### config.mk
export PLATFORM = asap7
export DESIGN_NAME = controlador_senha_param
export DESIGN_NICKNAME = d
export VERILOG_FILES = /design/src/rtl/controlador_senha_param.sv
export SDC_FILE = /design/constraint.sdc
export NUM_CORES = 1
export LEC_CHECK = 0
export BUFFER_PORTS_ARGS = -buffer_cell BUFx4_ASAP7_75t_R
export CORE_AREA = 2 2 15.7 10.5
export CORNER = WC
export DETAILED_ROUTE_END_ITERATION = 8
export DIE_AREA = 0 0 17.7 12.5
export GPL_TIMING_DRIVEN = 0
export PLACE_DENSITY_LB_ADDON = 0.25
export SKIP_CTS_REPAIR_TIMING = 1
export SYNTH_ARGS = -nofsm -noshare
export SYNTH_HDL_FRONTEND = slang
export SYNTH_SLANG_ARGS = --single-unit
### constraint.sdc
# times in ps, capacitances in fF
create_clock -name clk -period 965 [get_ports clk]
set_clock_uncertainty 5 [all_clocks]
set_input_delay 96.5 -clock clk [delete_from_list [all_inputs] [get_ports clk]]
set_output_delay 96.5 -clock clk [all_outputs]
set_load 3 [all_outputs]
### src/rtl/controlador_senha_param.sv
// Parametrised keypad lock controller: collects BCD digits, compares a full code,
// counts failures into a timed lockout, and allows reprogramming while open.
module controlador_senha_param #(
    parameter int                      CODE_LEN       = 6,
    parameter int                      MAX_TRIES      = 3,
    parameter int                      LOCKOUT_CYCLES = 16,
    parameter int                      TIMEOUT_CYCLES = 32,
    parameter logic [4*CODE_LEN-1:0]   DEFAULT_CODE   = 24'h589204
) (
    input  logic       clk,
    input  logic       reset,
    input  logic       insere,
    input  logic [3:0] numero,
    input  logic       programa,
    input  logic       trava,
    output logic [3:0] estado,
    output logic [1:0] modo,
    output logic [6:0] display,
    output logic       led,
    output logic       bloqueado,
    output logic       erro,
    output logic [3:0] tentativas
);

    typedef enum logic [1:0] {
        ST_ENTRY = 2'd0,
        ST_OPEN  = 2'd1,
        ST_PROG  = 2'd2,
        ST_LOCK  = 2'd3
    } state_t;

    localparam int TMAXC = (LOCKOUT_CYCLES > TIMEOUT_CYCLES) ? LOCKOUT_CYCLES : TIMEOUT_CYCLES;
    localparam int TW    = $clog2(TMAXC + 1);

    localparam logic [TW-1:0] T_SAT   = '1;
    localparam logic [TW-1:0] TO_LAST = TW'(TIMEOUT_CYCLES - 1);
    localparam logic [TW-1:0] LK_LAST = TW'(LOCKOUT_CYCLES - 1);
    localparam logic [3:0]    LAST    = 4'(CODE_LEN - 1);
    localparam logic [3:0]    MAXT    = 4'(MAX_TRIES);
    localparam logic [6:0]    DASH    = 7'b1000000;

    function automatic logic [6:0] seg7(input logic [3:0] d);
        logic [6:0] s;
        case (d)
            4'd0:    s = 7'b0111111;
            4'd1:    s = 7'b0000110;
            4'd2:    s = 7'b1011011;
            4'd3:    s = 7'b1001111;
            4'd4:    s = 7'b1100110;
            4'd5:    s = 7'b1101101;
            4'd6:    s = 7'b1111101;
            4'd7:    s = 7'b0000111;
            4'd8:    s = 7'b1111111;
            4'd9:    s = 7'b1101111;
            default: s = DASH;
        endcase
        return s;
    endfunction

    // Reset asserts asynchronously but releases only after two clean clock edges.
    logic [1:0] rst_sync_q;
    logic       rst_n;

    always_ff @(posedge clk or negedge reset) begin
        if (!reset) rst_sync_q <= 2'b00;
        else        rst_sync_q <= {rst_sync_q[0], 1'b1};
    end
    assign rst_n = rst_sync_q[1];

    state_t                    state_q, state_d;
    logic [3:0]                cnt_q, cnt_d;
    logic [4*(CODE_LEN-1)-1:0] buf_q, buf_d;
    logic [4*CODE_LEN-1:0]     code_q, code_d;
    logic [6:0]                disp_q, disp_d;
    logic [3:0]                tries_q, tries_d;
    logic [TW-1:0]             timer_q, timer_d;
    logic                      erro_q, erro_d;
    logic                      led_q, led_d;
    logic                      bloq_q, bloq_d;
    logic [4*CODE_LEN-1:0]     full;
    logic                      valid;

    assign full  = {buf_q, numero};
    assign valid = insere && (numero <= 4'd9);

    always_comb begin
        state_d = state_q;
        cnt_d   = cnt_q;
        buf_d   = buf_q;
        code_d  = code_q;
        disp_d  = disp_q;
        tries_d = tries_q;
        erro_d  = 1'b0;
        timer_d = (timer_q == T_SAT) ? timer_q : timer_q + TW'(1);

        case (state_q)
            ST_ENTRY: begin
                if (insere) begin
                    timer_d = '0;
                    disp_d  = valid ? seg7(numero) : DASH;
                    if (valid) begin
                        if (cnt_q == LAST) begin
                            cnt_d = '0;
                            buf_d = '0;
                            if (full == code_q) begin
                                state_d = ST_OPEN;
                                tries_d = '0;
                            end else begin
                                erro_d = 1'b1;
                                if (tries_q + 4'd1 >= MAXT) begin
                                    tries_d = MAXT;
                                    state_d = ST_LOCK;
                                end else begin
                                    tries_d = tries_q + 4'd1;
                                end
                            end
                        end else begin
                            buf_d = full[4*(CODE_LEN-1)-1:0];
                            cnt_d = cnt_q + 4'd1;
                        end
                    end
                end else if (cnt_q != 4'd0 && timer_q == TO_LAST) begin
                    cnt_d  = '0;
                    buf_d  = '0;
                    disp_d = '0;
                end
            end

            ST_OPEN: begin
                if (trava) begin
                    state_d = ST_ENTRY;
                    disp_d  = '0;
                    timer_d = '0;
                end else if (programa) begin
                    state_d = ST_PROG;
                    cnt_d   = '0;
                    buf_d   = '0;
                    timer_d = '0;
                end else if (timer_q == TO_LAST) begin
                    state_d = ST_ENTRY;
                    disp_d  = '0;
                    timer_d = '0;
                end
            end

            ST_PROG: begin
                if (insere) begin
                    timer_d = '0;
                    disp_d  = valid ? seg7(numero) : DASH;
                    if (valid) begin
                        if (cnt_q == LAST) begin
                            code_d  = full;
                            state_d = ST_OPEN;
                            cnt_d   = '0;
                            buf_d   = '0;
                        end else begin
                            buf_d = full[4*(CODE_LEN-1)-1:0];
                            cnt_d = cnt_q + 4'd1;
                        end
                    end
                end else if (timer_q == TO_LAST) begin
                    state_d = ST_OPEN;
                    cnt_d   = '0;
                    buf_d   = '0;
                    timer_d = '0;
                end
            end

            default: begin
                // Lockout timer runs from entry; strobes neither restart it nor register.
                if (timer_q == LK_LAST) begin
                    state_d = ST_ENTRY;
                    tries_d = '0;
                    cnt_d   = '0;
                    buf_d   = '0;
                    disp_d  = '0;
                    timer_d = '0;
                end
            end
        endcase

        if (state_d != state_q) timer_d = '0;

        led_d  = (state_d == ST_OPEN) || (state_d == ST_PROG);
        bloq_d = (state_d == ST_LOCK);
    end

    always_ff @(posedge clk or negedge rst_n) begin
        if (!rst_n) begin
            state_q <= ST_ENTRY;
            cnt_q   <= '0;
            buf_q   <= '0;
            code_q  <= DEFAULT_CODE;
            disp_q  <= '0;
            tries_q <= '0;
            timer_q <= '0;
            erro_q  <= 1'b0;
            led_q   <= 1'b0;
            bloq_q  <= 1'b0;
        end else begin
            state_q <= state_d;
            cnt_q   <= cnt_d;
            buf_q   <= buf_d;
            code_q  <= code_d;
            disp_q  <= disp_d;
            tries_q <= tries_d;
            timer_q <= timer_d;
            erro_q  <= erro_d;
            led_q   <= led_d;
            bloq_q  <= bloq_d;
        end
    end

    assign estado     = cnt_q;
    assign modo       = state_q;
    assign display    = disp_q;
    assign led        = led_q;
    assign bloqueado  = bloq_q;
    assign erro       = erro_q;
    assign tentativas = tries_q;

endmodule

### asap7_excerpts/config.mk
# Excerpt of asap7/config.mk
# The design's config.mk overrides what is set with ?=.
export DONT_USE_CELLS          = *x1p*_ASAP7* *xp*_ASAP7*
export DONT_USE_CELLS          += SDF* ICG*
export IO_PLACER_H             ?= M4
export IO_PLACER_V             ?= M5
export MIN_ROUTING_LAYER       ?= M2
export MIN_CLK_ROUTING_LAYER   ?= M4
export MAX_ROUTING_LAYER       ?= M7
### asap7_excerpts/tech.lef
# Excerpt of asap7/lef/asap7_tech_1x_201209.lef
LAYER M1
  TYPE ROUTING ;
  DIRECTION VERTICAL ;
  PITCH 0.036 ;
  WIDTH 0.018 ;
END M1
LAYER M2
  TYPE ROUTING ;
  DIRECTION HORIZONTAL ;
  WIDTH 0.018 ;
  PITCH 0.045 0.036 ;
END M2
LAYER M3
  TYPE ROUTING ;
  DIRECTION VERTICAL ;
  PITCH 0.036 ;
  WIDTH 0.018 ;
END M3
LAYER M4
  TYPE ROUTING ;
  DIRECTION HORIZONTAL ;
  PITCH 0.048 ;
  WIDTH 0.024 ;
END M4
LAYER M5
  TYPE ROUTING ;
  DIRECTION VERTICAL ;
  PITCH 0.048 ;
  WIDTH 0.024 ;
END M5
LAYER M6
  TYPE ROUTING ;
  DIRECTION HORIZONTAL ;
  PITCH 0.064 ;
  WIDTH 0.032 ;
END M6
LAYER M7
  TYPE ROUTING ;
  DIRECTION VERTICAL ;
  PITCH 0.064 ;
  WIDTH 0.032 ;
  TYPE ROUTING ;
  DIRECTION VERTICAL ;
END M7
# Excerpt of asap7/lef/asap7sc7p5t_28_R_1x_220121a.lef
SITE asap7sc7p5t
  CLASS CORE ;
  SIZE 0.054 BY 0.270 ;
END asap7sc7p5t
### asap7_excerpts/setRC.tcl
# Excerpt of asap7/setRC.tcl
# Resistance in kohm and capacitance in fF, per um of wire. Final timing uses extracted values instead.
set_layer_rc -layer M2 -resistance 4.62311E-02 -capacitance 1.84542E-01
set_layer_rc -layer M3 -resistance 3.63251E-02 -capacitance 1.53955E-01
set_layer_rc -layer M4 -resistance 2.03083E-02 -capacitance 1.89434E-01
set_layer_rc -layer M5 -resistance 1.93005E-02 -capacitance 1.71593E-01
set_layer_rc -layer M6 -resistance 1.18619E-02 -capacitance 1.76146E-01
set_layer_rc -layer M7 -resistance 1.25311E-02 -capacitance 1.47030E-01
set_wire_rc -signal -resistance 3.23151E-02 -capacitance 1.73323E-01
set_wire_rc -clock -resistance 5.13971E-02 -capacitance 1.44549E-01
### asap7_excerpts/cells.lib
/* An excerpt, not the whole library; the values are those that the flow read. It holds, for a
   selection of cell families, the type with the most total area after synthesis of run 1. It also
   covers part of the worst setup path after layout of run 1. Some of that path's arcs have their
   delay table, in full. Where several tables fit an arc's edges, the slowest sets its delay; tables
   that set no delay on this path are left out. All files have the units and conditions of the
   first. Everything else is left out. */
/* asap7/lib/NLDM/asap7sc7p5t_AO_RVT_SS_nldm_211120.lib.gz */
library (asap7sc7p5t_AO_RVT_SS_nldm_211120) {
  delay_model : table_lookup;
  capacitive_load_unit (1,ff);
  leakage_power_unit : "1pW";
  time_unit : "1ps";
  voltage_unit : "1V";
  nom_temperature : 100;
  nom_voltage : 0.63;
  operating_conditions (PVT_0P63V_100C) {
    process : 1;
    temperature : 100;
    voltage : 0.63;
  }
  lu_table_template (delay_template_7x7_x1) {
    variable_1 : input_net_transition;
    variable_2 : total_output_net_capacitance;
  }
  cell (AO32x1_ASAP7_75t_R) {
    area : 0.11664;
    pin (Y) {
      direction : output;
      function : "(A1 * A2 * A3) + (B1 * B2)";
      timing () {
        related_pin : "B2";
        timing_sense : positive_unate;
        timing_type : combinational;
        when : "(A1 * A2 * !A3 * B1)";
        cell_fall (delay_template_7x7_x1) {
          index_1 ("5, 10, 20, 40, 80, 160, 320");
          index_2 ("0.72, 1.44, 2.88, 5.76, 11.52, 23.04, 46.08");
          values ( \
            "42.9323, 48.2336, 56.9465, 72.187, 100.718, 156.754, 268.307", \
            "44.4481, 49.647, 58.4521, 73.6474, 102.145, 158.284, 269.819", \
            "47.0937, 52.4011, 61.1537, 76.3831, 104.921, 160.962, 272.519", \
            "53.621, 58.9036, 67.6824, 83.0006, 111.521, 167.487, 279.052", \
            "65.0846, 70.5443, 79.3017, 94.5786, 123.129, 179.145, 290.715", \
            "82.0286, 87.7715, 96.9908, 112.626, 141.536, 197.53, 309.071", \
            "104.2, 110.498, 120.296, 136.332, 165.185, 221.596, 333.37" \
          );
        }
      }
    }
    pin (A1) {
      direction : input;
      capacitance : 0.466978;
    }
    pin (A2) {
      direction : input;
      capacitance : 0.382854;
    }
    pin (A3) {
      direction : input;
      capacitance : 0.431154;
    }
    pin (B1) {
      direction : input;
      capacitance : 0.415392;
    }
    pin (B2) {
      direction : input;
      capacitance : 0.373094;
    }
  }
}
/* asap7/lib/NLDM/asap7sc7p5t_SEQ_RVT_SS_nldm_220123.lib */
library (asap7sc7p5t_SEQ_RVT_SS_nldm_220123) {
  cell (DFFASRHQNx1_ASAP7_75t_R) {
    area : 0.37908;
    leakage_power () {
      value : 4004.39;
    }
    pin (QN) {
      direction : output;
      function : "IQN";
    }
    pin (CLK) {
      direction : input;
      capacitance : 0.433982;
    }
    pin (D) {
      direction : input;
      capacitance : 0.527811;
    }
    pin (RESETN) {
      direction : input;
      capacitance : 0.704025;
    }
    pin (SETN) {
      direction : input;
      capacitance : 1.02641;
    }
    ff (IQN,IQNN) {
      clear : "!SETN";
      clocked_on : "CLK";
      next_state : "!D";
      preset : "!RESETN";
    }
  }
}
/* asap7/lib/NLDM/asap7sc7p5t_SIMPLE_RVT_SS_nldm_211120.lib.gz */
library (asap7sc7p5t_SIMPLE_RVT_SS_nldm_211120) {
  lu_table_template (delay_template_7x7_x1) {
    variable_1 : input_net_transition;
    variable_2 : total_output_net_capacitance;
  }
  cell (AND2x2_ASAP7_75t_R) {
    area : 0.08748;
    leakage_power () {
      value : 2258.46;
    }
    pin (Y) {
      direction : output;
      function : "(A * B)";
    }
    pin (A) {
      direction : input;
      capacitance : 0.447496;
    }
    pin (B) {
      direction : input;
      capacitance : 0.490388;
    }
  }
  cell (OR3x1_ASAP7_75t_R) {
    area : 0.08748;
    leakage_power () {
      value : 1201.74;
    }
    pin (Y) {
      direction : output;
      function : "(A) + (B) + (C)";
      timing () {
        related_pin : "B";
        timing_sense : positive_unate;
        timing_type : combinational;
        cell_fall (delay_template_7x7_x1) {
          index_1 ("5, 10, 20, 40, 80, 160, 320");
          index_2 ("0.72, 1.44, 2.88, 5.76, 11.52, 23.04, 46.08");
          values ( \
            "42.4077, 47.9222, 56.9502, 72.4398, 101.04, 156.972, 268.35", \
            "43.5176, 49.032, 58.0555, 73.559, 102.169, 158.074, 269.471", \
            "45.6194, 51.1394, 60.1678, 75.676, 104.29, 160.214, 271.598", \
            "49.9718, 55.5064, 64.4964, 80.0209, 108.62, 164.55, 275.939", \
            "57.4705, 63.2275, 72.5394, 88.192, 116.881, 172.776, 284.184", \
            "68.266, 74.3146, 83.9435, 100.062, 129.31, 185.488, 296.961", \
            "84.5039, 91.0734, 101.278, 117.925, 147.395, 203.894, 316.015" \
          );
        }
      }
    }
    pin (A) {
      direction : input;
      capacitance : 0.549179;
    }
    pin (B) {
      direction : input;
      capacitance : 0.510903;
    }
    pin (C) {
      direction : input;
      capacitance : 0.511424;
    }
  }
  cell (XOR2x2_ASAP7_75t_R) {
    area : 0.16038;
    leakage_power () {
      value : 3291.53;
    }
    pin (Y) {
      direction : output;
      function : "(A * !B) + (!A * B)";
    }
    pin (A) {
      direction : input;
      capacitance : 0.847255;
    }
    pin (B) {
      direction : input;
      capacitance : 0.901156;
    }
  }
}
# After elaboration in Yosys (flattened, before gate mapping)
# Memories as Yosys holds them, arrays and structs flattened.
# Index checks and enable logic that the tools add are counted.
totals:
  ff_bits: 72
  romBits: 224
  output_inout_bits: 20
  wordCells: 116
  n_memories: 2
classes:
  n_addsub: 3
  order_cmp: 2
  n_eq_ne: 21
  mux: 64
  bitwise: 1
  reduce_logical: 12
memory_table:
  columns: ["memory", "depth", "word_bits", "rd", "rd_ports_with_merged_regs", "write_ports", "line_no", "source"]
  rows:
  - ["(no name shown)", 16, 7, 1, 0, 0, "44", "case (d)"]
  - ["(no name shown)", 16, 7, 1, 0, 0, "44", null]
op_table:
  columns: ["operator", "n"]
  rows:
  - ["$mux 20", 9]
  - ["$mux 7", 9]
  - ["$pmux 20 s3", 1]
  - ["$mux 4", 14]
  - ["$mux 6", 8]
  - ["$mux 2", 13]
  - ["$eq 24x24->1", 1]
  - ["$pmux 7 s3", 1]
  - ["$pmux 6 s3", 1]
  - ["$reduce_and 5->1", 3]
  - ["$ne 2x2->1 const B", 6]
  - ["$ne 3x3->1 const B", 4]
  - ["$pmux 4 s3", 1]
  - ["$add 4x1->4 const B", 2]
  - ["$pmux 4 s2", 1]
  - ["$reduce_bool 4->1", 2]
  - ["$add 6x1->6 const B", 1]
  - ["$eq 2x2->1 const B", 3]
  - ["$eq 6x4->1 const B", 1]
  - ["$eq 6x5->1 const B", 1]
  - ["$eq 6x6->1 const B", 1]
  - ["$pmux 2 s3", 1]
  - ["$mux 1", 5]
  - ["$eq 2x1->1 const B", 2]
  - ["other kinds (11)", 12]

# Logic depth before layout (Yosys ltp)
# Gate-level depths: netlist of run 1.
depth:
  depth_word: 10
  ltp_mapped: 8
  mapped_depth_nobuf: 7

# Worst setup path before layout of run 1
# OpenSTA, ideal clock, no wires.
synth_path:
  path_kind: "reg-to-reg"
  from: "register timer_q[0]"
  to: "register buf_q[10]"
  arrival_ps: 471.5
  t_required_ps: 920.6
  setup_slack_ps: 449.1
  stages_incl_launch_ff: 8
  n_path_buf: 1
  path_cell_list: "DFFASRHQNx1 -> OR4x1 -> OR3x1 -> AO32x1 -> OR2x2 -> BUFx3 -> OR3x1 -> OAI21x1"
synth_between:
  elab_chain_cells: 4
  elab_cells_between_ends: 7
  classes_between: "4 x eq/ne; 3 x reduce/logical"
synth_rtl:
  columns: ["item", "line_no", "source"]
  rows:
  - ["start: declaration", "76", "logic [TW-1:0] timer_q, timer_d;"]
  - ["start signal: assignment", "207", "timer_q <= timer_d;"]
  - ["$eq 6x5->1", "122, 161", null]
  - ["$logic_and 1x1->1", "122", "end else if (cnt_q != 4'd0 && timer_q == TO_LAST) begin"]
  - ["$ne 3x3->1 (no line)", null, null]
  - ["$reduce_and 5->1 (no line) *", null, null]
  - ["end signal: assignment", "203", "buf_q <= buf_d;"]
  - ["end: declaration", "72", "logic [4*(CODE_LEN-1)-1:0] buf_q, buf_d;"]
# Mark *: on every way between the ends. The rest lies on a longest branch, timed or not.
# A chain may end at the register's enable or synchronous reset.

# Final worst setup path of run 1
layout_path:
  from: "register timer_q[0]"
  to: "register buf_q[18]"
# Same word-level chain as after synthesis.

# The excerpt's cells in the synthesized netlist of run 1
synth_cell_usage:
  columns: ["lib_cell", "n", "area_um2"]
  rows:
  - ["DFFASRHQNx1", 70, 26.536]
  - ["XOR2x2", 21, 3.368]
  - ["OR3x1", 32, 2.799]
  - ["AND2x2", 28, 2.449]
  - ["AO32x1", 9, 1.050]
  - ["types not in the excerpt (26)", 208, 18.896]
  - ["total", 368, 55.098]

# Slew, load and delay along the final worst setup path of run 1
# Extracted parasitics: loads include the wires, and delays are computed at the effective capacitance, not at the whole load.
layout_launch:
  path_kind: "reg-to-reg"
  launch_clk_at_ps: 91.9
layout_path_arcs:
  columns: ["lib_cell", "pins", "edge_in_out", "wire_delay_in_ps", "input_transition_ps", "fanout", "load_cap_fF", "arc_delay_ps", "out_arrival_ps"]
  rows:
  - ["DFFASRHQNx1", "CLK to QN", "rise to fall", 0.0, 34.0, 6, 4.49, 125.6, 217.5]
  - ["OR4x1", "B to Y", "fall to fall", 0.2, 78.6, 8, 5.44, 98.9, 316.7]
  - ["OR3x1", "C to Y", "fall to fall", 0.8, 72.4, 4, 2.39, 66.4, 383.9]
  - ["AO32x1", "B2 to Y", "fall to fall", 0.1, 37.0, 3, 2.45, 64.0, 447.9]
  - ["OR2x2", "A to Y", "fall to fall", 0.2, 36.0, 6, 4.76, 53.8, 501.9]
  - ["BUFx3", "A to Y", "fall to fall", 0.4, 35.9, 10, 6.79, 46.0, 548.3]
  - ["OR3x1", "B to Y", "fall to fall", 0.9, 31.3, 1, 2.71, 61.2, 610.4]
  - ["OAI21x1", "B to Y", "fall to rise", 0.9, 40.5, 1, 0.72, 17.4, 628.7]
layout_capture:
  arrival_ps: 628.8
  t_required_ps: 1021.0
  setup_slack_ps: 392.2

==> results.txt, run 1 <==
STA classifies the critical path startpoint as a register. The growth of design area from synthesis to finish came out at 17.5%. The max-slew violation count was 0; the number of optimization iterations in the first detailed-route pass was 3.

The tools report the number of rows created at floorplan as 30. The tools report the layout net count as 485. The total DRC errors in the routed layout was 0; the number of distinct library cells after synthesis was 31.

The ratio of cells with drive above 1 in the final layout came out at 29.7%. The highest clock rate was 1750 MHz; the count of input and output buffers was 23. The most critical setup path has its startpoint at timer_q[0]. The post-synthesis instance total was 368; the required time at the worst-slack endpoint was 1021 ps. The cell area that synthesis handed to floorplanning was 55.1 µm².

In this design, the stage delay of the slowest critical-path cell is 126 ps. The later pin in the worst-skew pair is clocked with a latency of 93 ps. After filler insertion, the fill cell instance count of the layout stands at 554. The type of destination of the critical path is a register. Clock tree synthesis selected as its root buffer the cell BUFx4_ASAP7_75t_R.

The tools report the count of final hold-check violations as 0. The synthesized area per cell was 0.150 µm². Core box area: 110 µm². After clock tree synthesis, the clock-pin slew on the worst setup and hold paths is 34 ps. Dividing the detail-routed via count by the number of cells gives 6.98. At the end of routability-driven placement, the weighted congestion stood at 0.564.

After synthesis, the share of flip-flops with an asynchronous set or reset is 100%. Entering global routing, the biggest net connects 29 pins. The total congestion overflow after global routing came out at 0. The die is 17.7 µm wide. The number of global-route vias before repair came out at 3463. The worst path uses 59.4% of the clock period.

Grouping stages by cell kind, the critical path spends the most delay in simple AND/OR/NAND/NOR gates. Most used cell along the critical path: OR3x1_ASAP7_75t_R. The total of endpoints with negative setup slack in the final report is 0, and the highest net fanout along the worst path is 10.

At the worst endpoint, the arrival time is 629 ps. Dividing total power by cell area gives a power density of 3900 nW/µm². Reg-to-reg startpoint: timer_q[0]. The M4 wire length was 126 µm. The top cell types in the final layout, fill and taps aside, are 71 x TIEHIx1_ASAP7_75t_R, 70 x DFFASRHQNx1_ASAP7_75t_R, 33 x INVx1_ASAP7_75t_R. The first global-routing pass estimated 1770 µm of wire. In this run the static leakage power is 702 nW. The slowest stage of the critical path belongs to the cell DFFASRHQNx1_ASAP7_75t_R. The run gives 62.9 µm² as the area after detailed placement. The run finished with clean final reports.

Summing the sequential cell areas from Yosys gives 48.2% of the chip area. Across the whole layout, storage elements account for 26.5 µm². Summed over all failing endpoints, the final setup total negative slack is 0 ps. The post-detailed-routing wire length was 1090 µm. The combined area of the multi-input logic cells was 24.8 µm².

The synthesis-stage register bit count was 70. The worst pin sits at a relative slew slack of 62.9%. The total vias in the final route came out at 3774. The most used flip-flop cell after synthesis is DFFASRHQNx1_ASAP7_75t_R. Counting every sink on the clock net gives 70.

For the number of antenna-violating nets in the routed design, the log shows 0. The largest vdd supply drop was 1050 µV. Number of antenna repair diodes: 0. The tool flagged a number of max-cap violations equal to 0. The number of buffers added by the clock tree synthesis step was 9; the total routing usage reported by global routing was 6.24%. Traced cell by cell, the critical path runs through OR4x1 > OR3x1 > AO32x1 > OR2x2 > BUFx3 > OR3x1 > OAI21x1. The overall die area was 221 µm². Leading cell type in the layout, fill and taps excluded: TIEHIx1_ASAP7_75t_R.

The minimum period implied by the final worst setup slack works out to 573 ps. Dividing the detail-routed wire length by the instance count gives 2.01 µm. The routed design uses 482 µm of M3 wire.

The number of buffers on the longest clock path is 2, and the number of H-tree branching levels is 3. The tools report the first-iteration detailed-routing DRC count as 90. The critical path buffer and inverter count works out to 1. Setup repair after global routing left no endpoint under its margin. During I/O placement, the number of pins put on the boundary was 29. The wire length the detailed router placed on M2 is 459 µm.

The min-delay analysis places its worst path in the category input port to async pin. After routing the design area is 64.7 µm². TritonCTS built the clock tree. The slew at the pin with the worst max-slew slack was 119 ps; the die outline height was 12.5 µm.

The estimated wirelength of the detail-placed design came out at 825 µm. Once the floorplan was initialized, standard cells occupied 50.0% of the core. The category of the critical setup timing path is register to register. The number of warnings printed during yosys synthesis is 1.
[routing by layer]
| layer | share of wire, % | GRT usage [%] | vias up |
|---|---|---|---|
| M7 | 0 | 0 | - |
| M6 | 0 | 0 | 0 |
| M5 | 1.7 | 1.21 | 0 |
| M4 | 12 | 2.64 | 24 |
| M3 | 44 | 11.2 | 211 |
| M2 | 42 | 15.4 | 2161 |
| M1 | - | - | 1378 |
[Yosys cell counts, drive strengths merged, types with 2 or more instances]
library cell / n / area, µm²
AND2: 28 / 2.45
AND3: 5 / 0.437
AND4: 2 / 0.204
AO21: 21 / 1.84
AO221: 4 / 0.583
AO32: 9 / 1.05
AOI21: 20 / 2.33
BUF: 27 / 2.13
DFFASRHQN: 70 / 26.5
INV: 35 / 1.55
NAND2: 16 / 1.40
NOR2: 14 / 1.22
OA21: 10 / 1.02
OA211: 3 / 0.350
OAI21: 21 / 2.45
OR2: 6 / 0.525
OR3: 32 / 2.80
OR4: 10 / 1.02
OR5: 3 / 0.350
XNOR2: 5 / 0.831
XOR2: 21 / 3.37
[final timing paths]
path                                  to  slack [ps]  cells after the start
max                            buf_q[18]         392                      7
min in group clk               code_q[0]          42                      2
max reg2reg                    buf_q[18]         392                      7
max in group asynchronous     code_q[20]         727                      2
min                        rst_sync_q[1]          10                      2
min reg2reg                rst_sync_q[1]          64                      1
[cell type report]
type | instances | area share, %
tap | 60 | 2.70
clock inverter | 4 | 0.518
sequential | 70 | 41.0
multi-input combinational | 234 | 38.3
timing repair buffer | 26 | 4.64
buffer | 27 | 3.29
tie | 73 | 4.93
clock buffer | 12 | 2.16
inverter | 35 | 2.43
[per-stage QoR]
step | util [%] | power (W) | instances | setup slack, ps | hold WS, ps
CTS | 58.7 | 0.000253 | 540 | 399 | -13.3
floorplan | - | 0.000185 | 439 | 439 | 62.2
finish | 58.7 | 0.000252 | 541 | 392 | 10.3
global placement | 56.5 | 0.000205 | 522 | 318 | 64.0
detailed placement | 57.1 | 0.000207 | 524 | 403 | 64.5
global route | 58.7 | 0.000262 | 541 | 384 | 2.27
[where the power goes]
| part | internal [W] | switching, W |
|---|---|---|
| Clock | 0.0000222 | 0.0000247 |
| Sequential | 0.0000877 | 0.0000197 |
| Combinational | 0.0000517 | 0.0000454 |
| Total | 0.000162 | 0.0000898 |
[flip-flops by register name, indices dropped and copies added (netlist names)]
name        flops
erro            1
timer_q         6
buf_q          20
rst_sync_q      2
code_q         24
estado          4
led             1
bloqueado       1
display         7
modo            2
tentativas      2
[kinds of logic after synthesis]
group	count (synthesis)	share of synthesized area [%]
compound gates	90	18.0
xor+xnor	26	7.62
fa+ha+maj	1	0.238
buf+inv	62	6.67
flops	70	48.2
other cells	2	0.159
simple gates	117	19.1
(Power assumes the default switching activity.)
==> run 2, diff against run 1 <==
- clock period: 965 -> 490 ps (I/O delays scaled with it)
==> run 2 against run 1 <==
Effect of this change:
- the flow now finishes with violations (negative setup slack)
- sequential power grew 94%
- cell count rose by 3.1%
- routed wire length grew 1.0%
- die area unchanged
- count of clock-buffer cells in the layout did not move
- utilization up 1.5 points
- critical path type unchanged
- highest routed layer unchanged
==> results.txt, run 2 (synthesis gave the netlist of run 1 again) <==
The wire-length estimate of the detail-placed layout is 821 µm. In this run the worst setup path terminates at buf_q[17]. The analysis attributes to cell leakage a power of 732 nW.

0 antenna diodes ended up in the layout. The number of cells on the critical path works out to 7. Entering global routing, the biggest net connects 28 pins. The tools report the total DRC errors in the routed layout as 0.

The clock sink count came out at 70. In this run the worst setup path begins at timer_q[0]. For the highest clock rate, the log shows 1890 MHz. On the critical path the largest part of the delay comes from simple AND/OR/NAND/NOR gates.

The run gives 9 as the number of buffers added by the clock tree synthesis step. The first detailed-routing pass ran for 3 iterations. The switching power as a share of total power works out to 35.5%. The run gives 40.7% as the share of power burned in combinational logic. The tools report the wire length of the first global-routing pass as 1700 µm. The tools report the number of global-route vias before repair as 3255.

The layout net count was 502. TritonCTS built the clock tree. Detailed routing inserted a total of 3861 vias. The total of endpoints with negative setup slack in the final report came out at 29. Total of max-cap violations: 0.

Wires add up to 1100 µm. The ratio of cells with drive above 1 in the final layout came out at 32.7%. Setup repair after global routing could not meet its margin everywhere. For the worst setup slack before clock tree synthesis, the log shows -71.3 ps. The run finished, with violations left. The logs give 0 for the max-slew violation count and 41.1% for the share of total power in sequential cells. CTS built an H-tree with a depth of 3. The count of final hold-check violations was 0. The run gives 6.06% as the total routing usage reported by global routing.

The register with the most flip-flops in the layout has 24 of them. Across the VDD grid, the largest voltage drop is 2410 µV. For the pin with the worst max-slew slack, the measured transition is 105 ps.

The tools report the clock latency of the later-clocked register in the worst-skew pair as 92 ps. After the flow finishes, the layout carries non-filler instances totaling 558. During placement, the flow inserted port buffers numbering 23. The cell count of the worst reg-to-reg path works out to 7.

The tools report the total congestion overflow after global routing as 0. In this run the worst hold path is classified as input port to register. The smallest clock period supported by the final layout is computed as 530 ps. STA puts the critical path data required time at 544 ps. Dividing total power by cell area gives a power density of 7660 nW/µm². Once the floorplan was initialized, standard cells occupied 50.0% of the core. The net switching power figure was 0.000181 W. Relative to the synthesized area, the layout overhead comes to 20.6%. Global placer's final weighted congestion: 0.566. The internal portion of the total power is 0.000328 W. Walking the worst path, the cells encountered are OR4x2 > OR4x1 > AO32x1 > OR2x6 > BUFx3 > OR3x1 > OAI21x1. The worst pin sits at a relative slew slack of 67.2%.

The tools report the register-to-register setup slack as -40 ps. The worst setup path is captured at a register. For the number of placed instances with taps included, the log shows 524.

In this run, the number of DRC markers left after iteration 0 of detailed routing was 101. Dividing the detail-routed wire length by the instance count gives 1.97 µm. The die is 17.7 µm wide.

Clock-pin slew was measured on the worst setup and hold paths at 34 ps. The number of antenna-violating nets in the routed design was 0; the number of buffers on the longest clock path was 2. In this run the vertical extent of the chip is 12.5 µm. Counting the fill cells in the layout gives 556. Registers take 26.5 µm². Pin placement for this block handled 29 I/O pins. The final setup slack of the worst path was -40.2 ps. Leaving out fill and tap cells, the most frequent cell in the layout is TIEHIx1_ASAP7_75t_R. After floorplanning, the core was sized to cover 110 µm². Of the total power, the clock network draws 18.2%. The endpoint identified for the worst register-to-register timing path is buf_q[17].

At the worst endpoint, the arrival time is 585 ps. After routing the design area is 66.4 µm². Ranked by flip-flop count, first place goes to code_q.

The combined area of the multi-input logic cells came out at 25.0 µm². In the layout the commonest cells are 71 x TIEHIx1_ASAP7_75t_R, 70 x DFFASRHQNx1_ASAP7_75t_R, 37 x BUFx2_ASAP7_75t_R. The slowest stage of the critical path is the DFFASRHQNx1_ASAP7_75t_R cell. After layout, the worst path uses 108% of the clock period. The checks that failed: negative setup slack. The critical path buffer and inverter count came out at 1. Detail-routed via count per cell: 6.92. The category of the critical setup timing path is register to register.

For this run, the slowest stage of the critical path takes 114 ps. The highest net fanout along the worst path is 8. The worst register-to-register path begins at timer_q[0]. Root buffer selected by CTS: BUFx4_ASAP7_75t_R. The die covers 221 µm². The tools report the area after detailed placement as 62.9 µm². The tools report the category of the worst setup path launch point as a register. The floorplan has 30 rows.
## run 2: how the worst min path moves through the flow
stage	to	cells after the start	from
2_1_floorplan	rst_sync_q[0]	0	reset
3_3_place_gp	rst_sync_q[0]	1	reset
3_5_place_dp	rst_sync_q[0]	1	reset
4_1_cts	rst_sync_q[1]	1	reset
5_1_grt	code_q[1]	2	numero[1]
6_report	code_q[1]	2	numero[1]
## run 2: worst register-to-register path: cells and delay by family, from the launching register on
kind | cells | stage delay [ps]
AOI/OAI and AO/OA | 2 | 78
buffers and inverters | 1 | 39
DFF | 1 | 114
and+or+nand+nor | 4 | 262
## run 2: cell type report
cell class | count | share of cell area, %
buffer | 21 | 2.77
clock buffer | 12 | 2.11
clock inverter | 4 | 0.505
inverter | 35 | 2.37
multi-input combinational | 234 | 37.7
sequential | 70 | 39.9
tap | 60 | 2.63
tie | 73 | 4.81
timing repair buffer | 49 | 7.18
## run 2: through the flow
| step | utilization [%] | TNS, ps | hold slack [ps] | power [W] |
|---|---|---|---|---|
| finish | 60.3 | -858 | 4.81 | 0.000509 |
| global route | 60.3 | -1168 | 2.33 | 0.000528 |
| CTS | 58.7 | -1886 | -62.7 | 0.000498 |
| detailed placement | 57.1 | -1744 | 42.9 | 0.000406 |
| global placement | 56.5 | -1612 | 42.8 | 0.000402 |
| floorplan | - | -611 | 15.8 | 0.000363 |
## run 2: metal layers
layer	part of all wire [%]	vias up	wire length, µm	track usage, %
M1	-	1413	-	-
M2	42	2162	460	15.3
M3	44	260	483	10.4
M4	12	26	134	2.43
M5	1.8	0	20	1.42
M6	0	0	0	0
M7	0	-	0	0
## run 2: power by group through the flow
stage / clock (W) / sequential (W) / combinational (W)
finish: 0.0000927 / 0.000209 / 0.000207
global route: 0.0000983 / 0.000212 / 0.000218
CTS: 0.0000940 / 0.000212 / 0.000191
detailed placement: 0 / 0.000216 / 0.000191
global placement: 0 / 0.000214 / 0.000187
floorplan: 0 / 0.000209 / 0.000154
